**config.mk**
```make
export PLATFORM = ihp-sg13g2
export DESIGN_NAME = lane_arbiter
export DESIGN_NICKNAME = d
export VERILOG_FILES = /design/src/rtl/parking_pkg.sv /design/src/rtl/lane_timer.sv /design/src/rtl/lane_arbiter.sv
export SDC_FILE = /design/constraint.sdc
export NUM_CORES = 1
export LEC_CHECK = 0
export ABC_AREA = 0
export BUFFER_PORTS_ARGS = -buffer_cell sg13g2_buf_2
export CORE_MARGIN = 18
export CORE_UTILIZATION = 50
export DETAILED_ROUTE_END_ITERATION = 10
export PLACE_DENSITY = 0.7
export SLEW_MARGIN = 20
export SYNTH_ARGS = -nofsm -noshare
export SYNTH_HDL_FRONTEND = slang
export SYNTH_HIERARCHICAL = 1
export SYNTH_SLANG_ARGS = --single-unit
```
**constraint.sdc**
```tcl
create_clock -name clk -period 6.05 [get_ports clk]
set_input_delay 1.21 -clock clk [delete_from_list [all_inputs] [get_ports clk]]
set_output_delay 1.21 -clock clk [all_outputs]
set_load 0.005 [all_outputs]
```
**src/rtl/parking_pkg.sv**
```systemverilog
// Shared types and default constants for the parking lane controller.
// Default timings derive from the 12 MHz system clock.
package parking_pkg;

   typedef enum logic [1:0] {
      IDLE     = 2'd0,
      OPEN_IN  = 2'd1,
      OPEN_OUT = 2'd2,
      GUARD    = 2'd3
   } lane_state_t;

   typedef enum logic {
      DIR_IN  = 1'b0,
      DIR_OUT = 1'b1
   } dir_t;

   localparam int CLK_FREQ     = 12000000;
   localparam int DEF_CAPACITY = 7;
   localparam int DEF_CNT_W    = 3;
   localparam int DEF_TIMEOUT  = CLK_FREQ * 10;
   localparam int DEF_GUARD    = CLK_FREQ / 2;

endpackage

```
**src/rtl/lane_timer.sv**
```systemverilog
// Clearable up-counter with terminal-count compare; one instance serves both
// the open-barrier timeout and the closed-barrier guard interval.
module lane_timer #(
   parameter int W = 8
) (
   input  logic         clk,
   input  logic         rst_n,
   input  logic         clr_i,
   input  logic [W-1:0] tc_val_i,
   output logic         tc_o
);

   logic [W-1:0] cnt_q, cnt_d;

   always_comb begin
      cnt_d = clr_i ? '0 : cnt_q + 1'b1;
   end

   always_ff @(posedge clk or negedge rst_n) begin
      if (!rst_n) cnt_q <= '0;
      else        cnt_q <= cnt_d;
   end

   assign tc_o = (cnt_q == tc_val_i);

endmodule

```
**src/rtl/lane_arbiter.sv**
```systemverilog
// Shared parking-lane arbiter: grants entry or exit, round-robin on ties.
// Optional LANE_ARB_STATS_EN adds saturating deny/timeout event counters.
module lane_arbiter
   import parking_pkg::*;
#(
   parameter int CAPACITY    = DEF_CAPACITY,
   parameter int CNT_W       = DEF_CNT_W,
   parameter int TIMEOUT_CYC = DEF_TIMEOUT,
   parameter int GUARD_CYC   = DEF_GUARD
) (
   input  logic             clk,
   input  logic             rst_n,
   input  logic             req_in,
   input  logic             req_out,
   input  logic             car_in_done,
   input  logic             car_out_done,
   input  logic [CNT_W-1:0] occupancy,
   output logic             gate_open,
   output logic             grant_in,
   output logic             grant_out,
   output logic             full_deny,
   output logic             timeout_p,
   output logic             proto_err
`ifdef LANE_ARB_STATS_EN
   ,
   output logic [15:0]      deny_cnt,
   output logic [15:0]      timeout_cnt
`endif
);

   localparam int TMR_MAX = (TIMEOUT_CYC > GUARD_CYC) ? TIMEOUT_CYC : GUARD_CYC;
   localparam int TW      = $clog2(TMR_MAX + 1);
   localparam logic [TW-1:0]    TO_TC  = TW'(TIMEOUT_CYC - 1);
   localparam logic [TW-1:0]    GD_TC  = TW'((GUARD_CYC == 0) ? 0 : GUARD_CYC - 1);
   localparam logic [CNT_W-1:0] CAP_V  = CNT_W'(CAPACITY);
   localparam lane_state_t      END_ST = (GUARD_CYC == 0) ? IDLE : GUARD;

   lane_state_t state_q, state_d;
   dir_t        last_dir_q, last_dir_d;
   logic        gate_open_q, gate_open_d;
   logic        grant_in_q, grant_in_d;
   logic        grant_out_q, grant_out_d;
   logic        full_deny_q, full_deny_d;
   logic        timeout_p_q, timeout_p_d;
   logic        proto_err_q, proto_err_d;
   logic        elig_in, elig_out;
   logic        tmr_clr, tmr_tc;
   logic [TW-1:0] tmr_tc_val;

   assign tmr_clr    = (state_q == IDLE) || (state_d != state_q);
   assign tmr_tc_val = (state_q == GUARD) ? GD_TC : TO_TC;

   lane_timer #(.W(TW)) u_timer (
      .clk      (clk),
      .rst_n    (rst_n),
      .clr_i    (tmr_clr),
      .tc_val_i (tmr_tc_val),
      .tc_o     (tmr_tc)
   );

   always_comb begin
      state_d     = state_q;
      last_dir_d  = last_dir_q;
      proto_err_d = proto_err_q;
      timeout_p_d = 1'b0;
      elig_in     = req_in && (occupancy < CAP_V);
      elig_out    = req_out && (occupancy != '0);

      unique case (state_q)
         IDLE: begin
            if (car_in_done || car_out_done) proto_err_d = 1'b1;
            if (elig_in && elig_out)
               state_d = (last_dir_q == DIR_OUT) ? OPEN_IN : OPEN_OUT;
            else if (elig_in)
               state_d = OPEN_IN;
            else if (elig_out)
               state_d = OPEN_OUT;
         end
         // A matching done on the terminal cycle wins over the timeout.
         OPEN_IN: begin
            if (car_out_done) proto_err_d = 1'b1;
            if (car_in_done || tmr_tc) begin
               state_d     = END_ST;
               last_dir_d  = DIR_IN;
               timeout_p_d = !car_in_done;
            end
         end
         OPEN_OUT: begin
            if (car_in_done) proto_err_d = 1'b1;
            if (car_out_done || tmr_tc) begin
               state_d     = END_ST;
               last_dir_d  = DIR_OUT;
               timeout_p_d = !car_out_done;
            end
         end
         GUARD: begin
            if (car_in_done || car_out_done) proto_err_d = 1'b1;
            if (tmr_tc) state_d = IDLE;
         end
         default: state_d = IDLE;
      endcase

      grant_in_d  = (state_d == OPEN_IN);
      grant_out_d = (state_d == OPEN_OUT);
      gate_open_d = grant_in_d || grant_out_d;
      full_deny_d = (state_q == IDLE) && (state_d == IDLE) && req_in && (occupancy == CAP_V);
   end

   always_ff @(posedge clk or negedge rst_n) begin
      if (!rst_n) begin
         state_q     <= IDLE;
         last_dir_q  <= DIR_OUT;
         gate_open_q <= 1'b0;
         grant_in_q  <= 1'b0;
         grant_out_q <= 1'b0;
         full_deny_q <= 1'b0;
         timeout_p_q <= 1'b0;
         proto_err_q <= 1'b0;
      end else begin
         state_q     <= state_d;
         last_dir_q  <= last_dir_d;
         gate_open_q <= gate_open_d;
         grant_in_q  <= grant_in_d;
         grant_out_q <= grant_out_d;
         full_deny_q <= full_deny_d;
         timeout_p_q <= timeout_p_d;
         proto_err_q <= proto_err_d;
      end
   end

   assign gate_open = gate_open_q;
   assign grant_in  = grant_in_q;
   assign grant_out = grant_out_q;
   assign full_deny = full_deny_q;
   assign timeout_p = timeout_p_q;
   assign proto_err = proto_err_q;

`ifdef LANE_ARB_STATS_EN
   logic [15:0] deny_cnt_q, deny_cnt_d;
   logic [15:0] timeout_cnt_q, timeout_cnt_d;

   always_comb begin
      deny_cnt_d    = deny_cnt_q;
      timeout_cnt_d = timeout_cnt_q;
      if (full_deny_d && !full_deny_q && (deny_cnt_q != '1))
         deny_cnt_d = deny_cnt_q + 16'd1;
      if (timeout_p_d && (timeout_cnt_q != '1))
         timeout_cnt_d = timeout_cnt_q + 16'd1;
   end

   always_ff @(posedge clk or negedge rst_n) begin
      if (!rst_n) begin
         deny_cnt_q    <= '0;
         timeout_cnt_q <= '0;
      end else begin
         deny_cnt_q    <= deny_cnt_d;
         timeout_cnt_q <= timeout_cnt_d;
      end
   end

   assign deny_cnt    = deny_cnt_q;
   assign timeout_cnt = timeout_cnt_q;
`else
   // Statistics counters not built.
`endif

endmodule

```
**ihp-sg13g2_excerpts/config.mk**
```make
# Some lines of ihp-sg13g2/config.mk
# The design's config.mk overrides what is set with ?=.
export DONT_USE_CELLS += \
sg13g2_lgcp_1 \
sg13g2_sighold \
sg13g2_slgcp_1 \
sg13g2_dfrbp_2
export IO_PLACER_V ?= Metal2
export IO_PLACER_H ?= Metal3
export CORE_MARGIN ?= 17.5
export PLACE_DENSITY ?= 0.65
export MIN_ROUTING_LAYER    ?= Metal2
export MAX_ROUTING_LAYER    ?= Metal5
```
**ihp-sg13g2_excerpts/tech.lef**
```lef
# Some lines of ihp-sg13g2/lef/sg13g2_tech.lef
LAYER Metal2
  TYPE ROUTING ;
  DIRECTION VERTICAL ;
  PITCH 0.48 ;
  WIDTH 0.20 ;
END Metal2
LAYER Metal3
  TYPE ROUTING ;
  DIRECTION HORIZONTAL ;
  PITCH 0.42 ;
  WIDTH 0.20 ;
END Metal3
LAYER Metal4
  TYPE ROUTING ;
  DIRECTION VERTICAL ;
  PITCH 0.48 ;
  WIDTH 0.20 ;
END Metal4
LAYER Metal5
  TYPE ROUTING ;
  DIRECTION HORIZONTAL ;
  PITCH 0.42 ;
  WIDTH 0.20 ;
END Metal5
# Some lines of ihp-sg13g2/lef/sg13g2_stdcell.lef
SITE CoreSite
  CLASS CORE ;
  SIZE 0.48 BY 3.78 ;
END CoreSite
```
**ihp-sg13g2_excerpts/setRC.tcl**
```tcl
# Some lines of ihp-sg13g2/setRC.tcl
# Resistance in kohm and capacitance in pF, per um of wire. Final timing uses extracted values instead.
set_layer_rc -layer Metal2 -resistance 2.53519E-03 -capacitance 1.69121E-04
set_layer_rc -layer Metal3 -resistance 1.54329E-03 -capacitance 1.82832E-04
set_layer_rc -layer Metal4 -resistance 6.31424E-04 -capacitance 1.66454E-04
set_layer_rc -layer Metal5 -resistance 6.84051E-04 -capacitance 8.57431E-05
set_wire_rc -signal -resistance 2.07259E-03 -capacitance 1.73072E-04
set_wire_rc -clock -resistance 2.48603E-03 -capacitance 1.44812E-04
```
**ihp-sg13g2_excerpts/cells.lib**
```liberty
/* Parts of the Liberty data used for synthesis and timing (excerpt, values as in the source).
   Cells: for some kinds of gate, the type with the most instances after synthesis (run 1). It also
   covers part of the worst setup path after layout (run 1). Delay tables are given for some arcs of
   that path, cut to the rows and columns near its slews and loads. Where several tables fit an
   arc's edges, the slowest sets its delay; tables that set no delay on this path are left out. The
   other tables are samples, cut to their first index points. Everything else is left out. */
/* ihp-sg13g2/lib/sg13g2_stdcell_typ_1p20V_25C.lib */
library (sg13g2_stdcell_typ_1p20V_25C) {
  delay_model : table_lookup;
  capacitive_load_unit (1,pf);
  leakage_power_unit : "1pW";
  time_unit : "1ns";
  voltage_unit : "1V";
  input_threshold_pct_fall : 50;
  input_threshold_pct_rise : 50;
  nom_temperature : 25;
  nom_voltage : 1.2;
  output_threshold_pct_fall : 50;
  output_threshold_pct_rise : 50;
  slew_lower_threshold_pct_fall : 20;
  slew_lower_threshold_pct_rise : 20;
  slew_upper_threshold_pct_fall : 80;
  slew_upper_threshold_pct_rise : 80;
  operating_conditions (sg13g2_stdcell_typ_1p20V_25C) {
    process : 1;
    temperature : 25;
    voltage : 1.2;
  }
  lu_table_template (TIMING_DELAY_7x7ds1) {
    variable_1 : input_net_transition;
    variable_2 : total_output_net_capacitance;
  }
  power_lut_template (passive_POWER_7x1ds1) {
    variable_1 : input_transition_time;
  }
  cell (sg13g2_buf_1) {
    area : 7.2576;
    pin (X) {
      direction : "output";
      function : "A";
      timing () {
        related_pin : "A";
        timing_sense : positive_unate;
        timing_type : combinational;
        cell_rise (TIMING_DELAY_7x7ds1) {
          index_1 ("0.0966, 0.174");
          index_2 ("0.001, 0.0234, 0.039, 0.0648");
          values ( \
            "0.0829743, 0.149228, 0.192875, 0.26469", \
            "0.103788, 0.170779, 0.214343, 0.286279" \
          );
        }
      }
    }
    pin (A) {
      direction : "input";
      capacitance : 0.00226339;
    }
  }
  cell (sg13g2_dfrbpq_1) {
    area : 48.9888;
    cell_leakage_power : 510.516;
    pin (Q) {
      direction : "output";
      function : "IQ";
      timing () {
        related_pin : "CLK";
        timing_sense : non_unate;
        timing_type : rising_edge;
        cell_rise (TIMING_DELAY_7x7ds1) {
          index_1 ("0.0186, 0.0966");
          index_2 ("0.001, 0.0234");
          values ( \
            "0.156312, 0.221556", \
            "0.193883, 0.259702" \
          );
        }
      }
    }
    pin (CLK) {
      direction : "input";
      capacitance : 0.00276968;
      internal_power () {
        rise_power (passive_POWER_7x1ds1) {
          index_1 ("0.0186, 0.0966, 0.174");
          values ( \
            "0.0110468, 0.0106605, 0.0106869" \
          );
        }
      }
    }
    pin (D) {
      direction : "input";
      capacitance : 0.00141962;
    }
    pin (RESET_B) {
      direction : "input";
      capacitance : 0.00508666;
    }
    ff (IQ,IQN) {
      clear : "RESET_B'";
      clocked_on : "CLK";
      next_state : "D";
    }
  }
  cell (sg13g2_inv_1) {
    area : 5.4432;
    pin (Y) {
      direction : "output";
      function : "!(A)";
      timing () {
        related_pin : "A";
        timing_sense : negative_unate;
        timing_type : combinational;
        cell_fall (TIMING_DELAY_7x7ds1) {
          index_1 ("0.0186, 0.0966, 0.174");
          index_2 ("0.0234, 0.039");
          values ( \
            "0.0721482, 0.106608", \
            "0.11785, 0.155482", \
            "0.151895, 0.196172" \
          );
        }
      }
    }
    pin (A) {
      direction : "input";
      capacitance : 0.00286745;
    }
  }
  cell (sg13g2_mux2_1) {
    area : 18.144;
    cell_leakage_power : 246.339;
    pin (X) {
      direction : "output";
      function : "(!S*A0)+(S*A1)";
    }
    pin (A0) {
      direction : "input";
      capacitance : 0.00278055;
    }
    pin (A1) {
      direction : "input";
      capacitance : 0.00288461;
    }
    pin (S) {
      direction : "input";
      capacitance : 0.00505031;
    }
  }
  cell (sg13g2_nand2_1) {
    area : 7.2576;
    cell_leakage_power : 81.2456;
    pin (Y) {
      direction : "output";
      function : "!(A*B)";
    }
    pin (A) {
      direction : "input";
      capacitance : 0.00288593;
    }
    pin (B) {
      direction : "input";
      capacitance : 0.00297812;
    }
  }
  cell (sg13g2_nand4_1) {
    area : 10.8864;
    pin (Y) {
      direction : "output";
      function : "!(A*B*C*D)";
      timing () {
        related_pin : "B";
        timing_sense : negative_unate;
        timing_type : combinational;
        cell_fall (TIMING_DELAY_7x7ds1) {
          index_1 ("0.0966, 0.174");
          index_2 ("0.001, 0.0234");
          values ( \
            "0.0971045, 0.281225", \
            "0.115536, 0.311595" \
          );
        }
      }
    }
    pin (A) {
      direction : "input";
      capacitance : 0.00287103;
    }
    pin (B) {
      direction : "input";
      capacitance : 0.00301034;
    }
    pin (C) {
      direction : "input";
      capacitance : 0.00302907;
    }
    pin (D) {
      direction : "input";
      capacitance : 0.00299934;
    }
  }
  cell (sg13g2_nor2_1) {
    area : 7.2576;
    cell_leakage_power : 82.9235;
    pin (Y) {
      direction : "output";
      function : "!(A+B)";
    }
    pin (A) {
      direction : "input";
      capacitance : 0.00304068;
    }
    pin (B) {
      direction : "input";
      capacitance : 0.00291906;
    }
  }
  cell (sg13g2_nor4_1) {
    area : 10.8864;
    pin (Y) {
      direction : "output";
      function : "!(A+B+C+D)";
      timing () {
        related_pin : "A";
        timing_sense : negative_unate;
        timing_type : combinational;
        cell_rise (TIMING_DELAY_7x7ds1) {
          index_1 ("0.0186, 0.0966, 0.174, 0.3294");
          index_2 ("0.001, 0.0234, 0.039");
          values ( \
            "0.11587, 0.382602, 0.56597", \
            "0.141161, 0.408673, 0.592505", \
            "0.158012, 0.427982, 0.612178", \
            "0.18102, 0.462158, 0.646941" \
          );
        }
      }
    }
    pin (A) {
      direction : "input";
      capacitance : 0.00298675;
    }
    pin (B) {
      direction : "input";
      capacitance : 0.003003;
    }
    pin (C) {
      direction : "input";
      capacitance : 0.00297233;
    }
    pin (D) {
      direction : "input";
      capacitance : 0.00283259;
    }
  }
  cell (sg13g2_xor2_1) {
    area : 14.5152;
    cell_leakage_power : 184.817;
    pin (X) {
      direction : "output";
      function : "(A^B)";
      timing () {
        related_pin : "B";
        timing_sense : positive_unate;
        timing_type : combinational;
        when : "!A";
        cell_fall (TIMING_DELAY_7x7ds1) {
          index_1 ("0.0966, 0.174");
          index_2 ("0.001, 0.0234, 0.039");
          values ( \
            "0.112178, 0.174534, 0.210026", \
            "0.133433, 0.197358, 0.233275" \
          );
        }
      }
    }
    pin (A) {
      direction : "input";
      capacitance : 0.00574527;
    }
    pin (B) {
      direction : "input";
      capacitance : 0.00513561;
    }
  }
}
```
Cells and area after synthesis (run 1), for the excerpt's cell types:

Cells by type
* dfrbpq_1: number 36, area of all instances 1763.6 um^2
* nor2_1: number 30, area of all instances 217.7 um^2
* xor2_1: number 22, area of all instances 319.3 um^2
* mux2_1: number 14, area of all instances 254.0 um^2
* nand2_1: number 12, area of all instances 87.1 um^2
* nand4_1: number 10, area of all instances 108.9 um^2
* nor4_1: number 10, area of all instances 108.9 um^2
* inv_1: number 10, area of all instances 54.4 um^2
* buf_1: number 6, area of all instances 43.5 um^2
* types not in the excerpt (23): number 92, area of all instances 1008.7 um^2
* all cells: number 242, area of all instances 3966.2 um^2

Cell delays on the worst setup path of the routed design (run 1):

With extracted wires. A load is pins plus wire; the timer also models wire resistance, so a delay can differ from the table's value at that load.

* kind: reg2reg
* launch clock arrival: 0.2222 ns

Arc by arc
* dfrbpq_1: timing arc CLK -> Q, edge in and out rise -> rise, wire delay to the input 0.0000 ns, input transition 0.0409 ns, load capacitance 0.0234 pF, arc delay 0.2321 ns
* and2_1: timing arc B -> X, edge in and out rise -> rise, wire delay to the input 0.0003 ns, input transition 0.1009 ns, load capacitance 0.0292 pF, arc delay 0.1887 ns
* inv_1: timing arc A -> Y, edge in and out rise -> fall, wire delay to the input 0.0002 ns, input transition 0.1260 ns, load capacitance 0.0364 pF, arc delay 0.1642 ns
* xor2_1: timing arc B -> X, edge in and out fall -> fall, wire delay to the input 0.0002 ns, input transition 0.1313 ns, load capacitance 0.0047 pF, arc delay 0.1322 ns
* nor4_1: timing arc A -> Y, edge in and out fall -> rise, wire delay to the input 0.0000 ns, input transition 0.0705 ns, load capacitance 0.0045 pF, arc delay 0.1743 ns
* nand4_1: timing arc B -> Y, edge in and out rise -> fall, wire delay to the input 0.0000 ns, input transition 0.1372 ns, load capacitance 0.0050 pF, arc delay 0.1410 ns
* nor4_1: timing arc A -> Y, edge in and out fall -> rise, wire delay to the input 0.0000 ns, input transition 0.1065 ns, load capacitance 0.0267 pF, arc delay 0.4497 ns
* or2_1: timing arc A -> X, edge in and out rise -> rise, wire delay to the input 0.0002 ns, input transition 0.4854 ns, load capacitance 0.0269 pF, arc delay 0.2581 ns
* buf_1: timing arc A -> X, edge in and out rise -> rise, wire delay to the input 0.0002 ns, input transition 0.1182 ns, load capacitance 0.0339 pF, arc delay 0.1843 ns
* buf_1: timing arc A -> X, edge in and out rise -> rise, wire delay to the input 0.0003 ns, input transition 0.1439 ns, load capacitance 0.0326 pF, arc delay 0.1878 ns
* nor2_1: timing arc A -> Y, edge in and out rise -> fall, wire delay to the input 0.0001 ns, input transition 0.1387 ns, load capacitance 0.0042 pF, arc delay 0.0714 ns
* mux2_1: timing arc A0 -> X, edge in and out fall -> fall, wire delay to the input 0.0000 ns, input transition 0.0454 ns, load capacitance 0.0044 pF, arc delay 0.1195 ns

* arrival time: 2.5271 ns
* required time: 6.1598 ns
* path slack: 3.6327 ns

==> flow_summary.toml, run 1 <==
[run_status]
status = "completed"

[sta]
relSlewSlack_pct = 80.6
setup_viol = 0
post-route-period-util_pct = 40.0
finalHoldViolations = 0
tns_ns = 0
hold_slack_ns = 0.288
slew_violations = 0
tightest_slew_ns = 0.485
drv_fanout = 0
fin_skew_ns = 0.00447
fmax_mhz = 414
fin_crit_ns = 2.42
rsz0062_at_grt = "false"

[synthesis]
yosys_warnings = 4
synth.area.mux_share_pct = 6.40
synth_area_per_cell_um2 = 16.4
synth_cell_types = 32
synthXorXnorAreaFrac_pct = 13.5
synth_comb_area_leader = "simple AND/OR/NAND/NOR gates"
synth_simple_gate_area_share_pct = 26.1
synth_seq_area_share_pct = 44.5
dominantRegCellSynth = "dfrbpq_1"
syn-cell-area_um2 = 3970
synth_compound_area_share_pct = 4.66
synth_seq_cells = 36
synth_cells = 242

[floorplan]
die_x_um = 125
ios = 15
placementRows = 23
die_area_um2 = 15600
die_y_um = 125
initial_utilization_pct = 51.4
core_area_um2 = 7720
num_tap_cells = 0

[worst_setup_path]
worstRegToRegCells = 11
start_kind = "flop"
r2r_end = "u_timer/cnt_q[19]"
crit_type = "reg2reg"
slowest_stage = "nor4_1"
setup.worst_path.start = "state_q[0]"
critPathMaxFanout = 8
required_ns = 6.16
cp.buffers_inverters = 3
cpLargestDelayFamily = "simple AND/OR/NAND/NOR gates"
cp-end-kind = "flop"
path_cells = "and2_1, inv_1, xor2_1, nor4_1, nand4_1, nor4_1, or2_1, buf_1, buf_1, nor2_1, mux2_1"
arrival_ns = 2.53
reg2reg_from = "state_q[0]"
cpPeakStageDelay_ns = 0.45
r2r_slack_ns = 3.63

[clock_network]
path_clk_slew_ns = 0.04
cts_setup_buffers = 0
clock_sinks = 36
hold_buffers = 0
cts_buffers = 9
cts_max_path_buffers = 2
cts_htree_levels = 3
cts_resized = 0
clk_latency_ns = 0.22
cts_tree = "done"
cts-root-buf = "buf_4"

[detailed_routing]
wl_metal3_um = 2670
wire_per_inst_um = 21.1
vias = 1697
routed.top_layer = "Metal4"
viasPerCell = 5.87
drc = 0
ant_nets = 0
wl_metal2_um = 3390
drtIter0Drc = 53
wl_metal4_um = 42
drt_wl_total_um = 6110
first_pass_iters = 4

[power]
p_seq_share_pct = 71.6
vdd_ir_drop_max_mv = 0.590
combPwrFrac_pct = 2.9
p_sw_share_pct = 14.5
p_per_area_nw_per_um2 = 102
p_switching_uw = 64.2
intPower_uw = 377
p_clk_share_pct = 25.5
p_leak_nw = 226

[hold_path]
min_from = "proto_err"
min_path_cells = 1
min_path_type = "reg2reg"
whs_endpoint = "proto_err"

[global_route]
grt_pass1_wl_um = 10200
grt_usage_pct = 5.78
grt_max_degree = 9
grt_pass1_vias = 1773
antenna_found_initial = 0
grt_overflow = 0

[placed_design]
dp.cells = 276
dpl.hpwl_um = 4590
port_buffers = 14
gp_congestion = 0.484
placed_area_um2 = 4200

[finish]
final_cells = 289
final_area_um2 = 4350
syn_to_final_growth_pct = 9.65
finalNetCount = 296
diodes = 0
drive_gt1_share_pct = 9.34

[flow_run]
maxCapViolCount = 0
[routing by layer]
| layer | vias to the layer above | track usage, % |
|---|---|---|
| Metal2 | 759 | 14.1 |
| Metal3 | 12 | 9.58 |
| Metal4 | 0 | 0 |
| Metal5 | - | 0 |
| Metal1 | 926 | - |
[power by group through the flow]
stage	clock network (mW)	logic, mW	registers, mW
2_1_floorplan	0	0.00588	0.320
3_3_place_gp	0	0.0125	0.320
3_5_place_dp	0	0.0127	0.320
4_1_cts	0.115	0.0129	0.316
5_1_grt	0.125	0.0145	0.316
6_report	0.113	0.0129	0.316
[cells in the mapped netlist, types with 3 or more instances]
cell type | n | area, um^2
a21oi_1 | 6 | 54.4
nand2_1 | 12 | 87.1
nor3_1 | 8 | 72.6
buf_1 | 6 | 43.5
dfrbpq_1 | 36 | 1760
o21ai_1 | 8 | 72.6
or2_1 | 3 | 27.2
xnor2_1 | 15 | 218
nand4_1 | 10 | 109
xor2_1 | 22 | 319
and2_1 | 7 | 63.5
nor2b_1 | 12 | 109
mux2_1 | 14 | 254
a22oi_1 | 3 | 32.5
nand3_1 | 10 | 90.7
inv_1 | 10 | 54.4
nor4_1 | 10 | 109
nor2_1 | 30 | 218
[area by class of cell]
cell class | count | area (um^2)
fillers | 430 | 3370
multi-input cells | 183 | 2010
clock buffers | 9 | 131
repair buffers | 29 | 236
inverters | 11 | 61.7
tie cells | 17 | 123
clock inverters | 4 | 21.8
flip-flops and latches | 36 | 1760
[worst max-delay path by stage]
stage	endpoint	slack [ns]	depth (start not counted)
floorplan	u_timer/cnt_q[1]	4.00	11
global placement	u_timer/cnt_q[16]	3.78	11
detailed placement	u_timer/cnt_q[19]	3.68	11
CTS	u_timer/cnt_q[19]	3.64	11
global route	u_timer/cnt_q[19]	3.36	11
finish	u_timer/cnt_q[19]	3.63	11
[cell families after synthesis]
family / count (synthesis)
AOI/OAI and AO/OA: 19
buffers and inverters: 21
DFF: 36
muxes: 14
other: 2
and+or+nand+nor: 113
xor gates and xnor gates: 37
[cell usage in the layout (no fill, tap or decap), types with 9 or more instances in the layout]
master     n
buf_1     15
buf_4      9
inv_1     14
dfrbpq_1  36
tiehi     12
nand2_1   12
xor2_1    22
nand4_1   10
nor2_1    30
buf_2     14
nand3_1   10
nor4_1    10
xnor2_1   15
mux2_1    14
nor2b_1   12
[per-stage QoR]
step           power [mW]  util [%]  worst slack [ns]
2_1_floorplan       0.326         -              4.00
3_3_place_gp        0.332      54.4              3.78
3_5_place_dp        0.332      54.4              3.68
4_1_cts             0.444      56.3              3.64
5_1_grt             0.455      56.3              3.36
6_report            0.441      56.3              3.63
[registers in the layout (all words and copies together) (netlist names)]
register,cells
full_deny,1
gate_open,1
grant_in,1
grant_out,1
last_dir_q,1
proto_err,1
state_q,2
timeout_p,1
u_timer/cnt_q,27
(Power assumes the default switching activity.)
==> run 2, diff against run 1 <==
- clock period: 6.05 -> 2.45 ns (I/O delays scaled with it)
==> run 2 against run 1 <==
  * Global-route usage is 0.44 points higher
  * Critical path depth is 1 lower
  * Sequential share of layout area is 0.29 points lower
  * Critical path type unchanged
  * Utilization is 0.40 points higher
  * Total power is 150% higher
  * Count of clock-buffer cells in the layout stayed put
==> flow_summary.toml, run 2 (same netlist as run 1, synthesis figures left out) <==
[power]
intPower_uw = 931
combPwrFrac_pct = 2.9
p_per_area_nw_per_um2 = 250
p_sw_share_pct = 14.8
p_leak_nw = 221
vdd_ir_drop_max_mv = 2.65
p_seq_share_pct = 71.4
p_switching_uw = 161
p_clk_share_pct = 25.7

[floorplan]
die_y_um = 125
die_x_um = 125
initial_utilization_pct = 51.4
placementRows = 23
core_area_um2 = 7720
num_tap_cells = 0
die_area_um2 = 15600
ios = 15

[sta]
tns_ns = 0
slew_violations = 0
finalHoldViolations = 0
drv_fanout = 0
post-route-period-util_pct = 85.1
fin_crit_ns = 2.08
fmax_mhz = 480
setup_slack_ns = 0.365
setup_viol = 0
relSlewSlack_pct = 82.5
rsz0062_at_grt = "false"
tightest_slew_ns = 0.438
fin_skew_ns = 0.00759

[clock_network]
cts_max_path_buffers = 2
cts_resized = 0
cts-root-buf = "buf_4"
cts_buffers = 9
clock_sinks = 36
cts_htree_levels = 3
path_clk_slew_ns = 0.04
clk_latency_ns = 0.23
hold_buffers = 0
cts_tree = "done"
cts_setup_buffers = 0

[placed_design]
pre_cts_ws_ns = 0.367
dpl.hpwl_um = 4730
gp_congestion = 0.482
port_buffers = 14

[worst_setup_path]
arrival_ns = 2.18
required_ns = 2.55
worstRegToRegCells = 10
start_kind = "flop"
critPathMaxFanout = 6
reg2reg_from = "state_q[0]"
r2r_slack_ns = 0.37
crit_type = "reg2reg"
r2r_end = "gate_open"
cp-end-kind = "flop"

[hold_path]
whs_endpoint = "proto_err"
min_path_type = "reg2reg"
min_from = "proto_err"
min_path_cells = 1

[finish]
drive_gt1_share_pct = 9.56
syn_to_final_growth_pct = 10.4
largestRegisters = "u_timer/cnt_q x27, state_q x2"
finalNetCount = 300
largest_reg_flops = 27
diodes = 0
fillers = 450
max_flop_register = "u_timer/cnt_q"
most-common-layout-cells = "dfrbpq_1, nor2_1, xor2_1"
layout_commonest_cell = "dfrbpq_1"
post-route-util_pct = 56.7

[detailed_routing]
drtIter0Drc = 80
wire_per_inst_um = 21.5
drt_wl_total_um = 6300
viasPerCell = 5.89
ant_nets = 0
vias = 1727
first_pass_iters = 4
drc = 0

[run_status]
status = "completed"

[global_route]
grt_usage_pct = 6.22
grt_pass1_wl_um = 10700
grt_max_degree = 9
grt_overflow = 0
grt_pass1_vias = 1817
antenna_found_initial = 0

[flow_run]
maxCapViolCount = 0
==> run 2: power by group through the flow <==
stage                     sequential [mW]  combinational, mW  clock, mW
after detailed placement            0.789             0.0316          0
after floorplan                     0.790             0.0145          0
final                               0.780             0.0322      0.281
after global routing                0.779             0.0364      0.315
after global placement              0.789             0.0312          0
after CTS                           0.780             0.0320      0.289
==> run 2: how the worst max path moves through the flow <==
stage | from | to | slack (ns) | cells past startpoint
final | state_q[0] | gate_open | 0.37 | 10
after global routing | state_q[0] | gate_open | 0.14 | 10
after CTS | state_q[0] | gate_open | 0.35 | 10
after detailed placement | state_q[0] | gate_open | 0.37 | 10
after global placement | state_q[0] | gate_open | 0.50 | 10
after floorplan | state_q[1] | u_timer/cnt_q[1] | 0.40 | 11
==> run 2: critical path, cell delays in order (launching register included) <==
cell and delay, ns:
dfrbpq_1 0.24, and2_1 0.19, inv_1 0.16, xor2_1 0.13
nor4_1 0.17, nand4_1 0.14, nor4_1 0.23, buf_1 0.19
mux2_1 0.20, a22oi_1 0.17, xnor2_1 0.13
==> run 2: final cells by class <==
type | instances | area [um^2] | share of cell area (%)
clock inverter | 4 | 21.8 | 0.497
tie | 17 | 123 | 2.82
clock buffer | 9 | 131 | 2.98
multi-input combinational | 183 | 2010 | 45.9
sequential | 36 | 1760 | 40.3
timing repair buffer | 33 | 267 | 6.09
inverter | 11 | 61.7 | 1.41
==> run 2: per-stage QoR <==
| stage | hold slack, ns | instances | power (mW) | cell area, um^2 |
|---|---|---|---|---|
| final | 0.287 | 293 | 1.09 | 4380 |
| after CTS | 0.289 | 293 | 1.10 | 4380 |
| after floorplan | 0.269 | 257 | 0.804 | 4080 |
| after global placement | 0.275 | 280 | 0.820 | 4230 |
| after global routing | 0.310 | 293 | 1.13 | 4380 |
| after detailed placement | 0.274 | 280 | 0.821 | 4230 |
==> run 2: per-layer routing <==
metal,vias up,part of all wire (%),wire length [um],global-route usage (%)
Metal1,934,-,-,-
Metal2,773,56,3510,16.2
Metal3,20,43,2680,9.54
Metal4,0,1.7,109,0
Metal5,-,0,0,0
==> run 3, diff against run 2 <==
- PLACE_DENSITY: 0.7 -> 0.69
==> run 3 against run 2 <==
  * Combinational power shrank 2%
  * Cell count decreased by 0.34%
  * Sequential power about the same
  * Register-to-register slack about the same
  * Setup slack better by 0.0079 ns
  * Count of clock-buffer cells in the layout unchanged
  * Utilization shrank 0.12 points
  * Critical path type unchanged
  * Largest cell class unchanged
==> flow_summary.toml, run 3 (same netlist as run 1, synthesis figures left out) <==
[power]
p_leak_nw = 227
vdd_ir_drop_max_mv = 1.52
p_per_area_nw_per_um2 = 248

[worst_setup_path]
critPathMaxFanout = 8
arrival_ns = 2.19
cpMostUsedCell = "buf_1"
path_cells = "and2_1, inv_1, xor2_1, nor4_1, nand4_1, nor4_1, buf_1, or2_1, buf_1, buf_1, nor2_1"
cp-end-kind = "flop"
slowest_stage = "dfrbpq_1"
required_ns = 2.56
cpPeakStageDelay_ns = 0.24
crit_type = "reg2reg"
start_kind = "flop"
worstRegToRegCells = 11
r2r_end = "u_timer/cnt_q[9]"
cpLargestDelayFamily = "simple AND/OR/NAND/NOR gates"
cp.buffers_inverters = 4
reg2reg_from = "state_q[0]"
r2r_slack_ns = 0.37

[finish]
final_area_um2 = 4370
layout_commonest_cell = "dfrbpq_1"
most-common-layout-cells = "dfrbpq_1, nor2_1, xor2_1"
largest_reg_flops = 27
diodes = 0
max_flop_register = "u_timer/cnt_q"
syn_to_final_growth_pct = 10.2
post-route-util_pct = 56.6
drive_gt1_share_pct = 9.25
largestRegisters = "u_timer/cnt_q x27, state_q x2"
finalNetCount = 299

[floorplan]
die_x_um = 125
core_area_um2 = 7720
ios = 15
placementRows = 23
die_area_um2 = 15600
initial_utilization_pct = 51.4
die_y_um = 125
num_tap_cells = 0

[placed_design]
gp_congestion = 0.484
dpl.hpwl_um = 4540
port_buffers = 14
placed_area_um2 = 4220

[global_route]
grt_pass1_wl_um = 10200
grt_pass1_vias = 1755
grt_overflow = 0
antenna_found_initial = 0
grt_max_degree = 9
grt_usage_pct = 5.83

[clock_network]
cts_resized = 0
clock_sinks = 36
cts_max_path_buffers = 2
cts_setup_buffers = 0
cts-root-buf = "buf_4"
cts_htree_levels = 3
clk_latency_ns = 0.23
hold_buffers = 0
cts_buffers = 9
cts_tree = "done"
path_clk_slew_ns = 0.04

[sta]
post-route-period-util_pct = 84.8
fmax_mhz = 482
drv_fanout = 0
relSlewSlack_pct = 86.7
fin_skew_ns = 0.00513
hold_slack_ns = 0.288
tns_ns = 0
slew_violations = 0
rsz0062_at_grt = "false"
fin_crit_ns = 2.08
tightest_slew_ns = 0.334
setup_viol = 0
finalHoldViolations = 0

[detailed_routing]
drtIter0Drc = 102
drt_wl_total_um = 6020
viasPerCell = 5.94
wire_per_inst_um = 20.6
first_pass_iters = 4
ant_nets = 0
vias = 1735
drc = 0

[hold_path]
whs_endpoint = "proto_err"
min_path_cells = 1
min_from = "proto_err"
min_path_type = "reg2reg"

[run_status]
status = "completed"

[flow_run]
maxCapViolCount = 0
==> run 3: cell count changes in the layout (fill, tap and decap cells not counted), sizes merged <==
| cell | change |
|---|---|
| buf | -1 |
==> run 3: how the worst max path moves through the flow <==
stage                     startpoint                 to  depth (start not counted)
after detailed placement  state_q[0]   u_timer/cnt_q[8]                         11
after global routing      state_q[0]   u_timer/cnt_q[8]                         11
final                     state_q[0]   u_timer/cnt_q[9]                         11
after CTS                 state_q[0]   u_timer/cnt_q[8]                         11
after global placement    state_q[0]  u_timer/cnt_q[26]                         11
after floorplan           state_q[1]   u_timer/cnt_q[1]                         11
==> run 3: through the flow <==
stage / setup slack [ns] / cells / total power [mW]
floorplan: 0.395 / 257 / 0.804
global placement: 0.497 / 279 / 0.820
detailed placement: 0.388 / 279 / 0.820
CTS: 0.373 / 292 / 1.09
global route: 0.181 / 292 / 1.12
finish: 0.373 / 292 / 1.09
==> run 3: area by class of cell <==
type	instances	area (um^2)
fillers	422	3350
clock inverters	4	21.8
tie cells	17	123
clock buffers	9	131
flip-flops and latches	36	1760
inverters	11	61.7
repair buffers	32	258
multi-input cells	183	2010
==> run 3: power by group <==
part	internal, mW	switching [mW]
Combinational	0.0123	0.0192
Clock	0.139	0.135
Sequential	0.780	0.000386
==> run 3: metal layers <==
layer,wire length (um),share of wire [%],up-vias,track usage [%]
Metal1,-,-,933,-
Metal2,3170,53,761,15.2
Metal3,2660,44,41,8.88
Metal4,190,3.2,0,0
Metal5,0,0,-,0
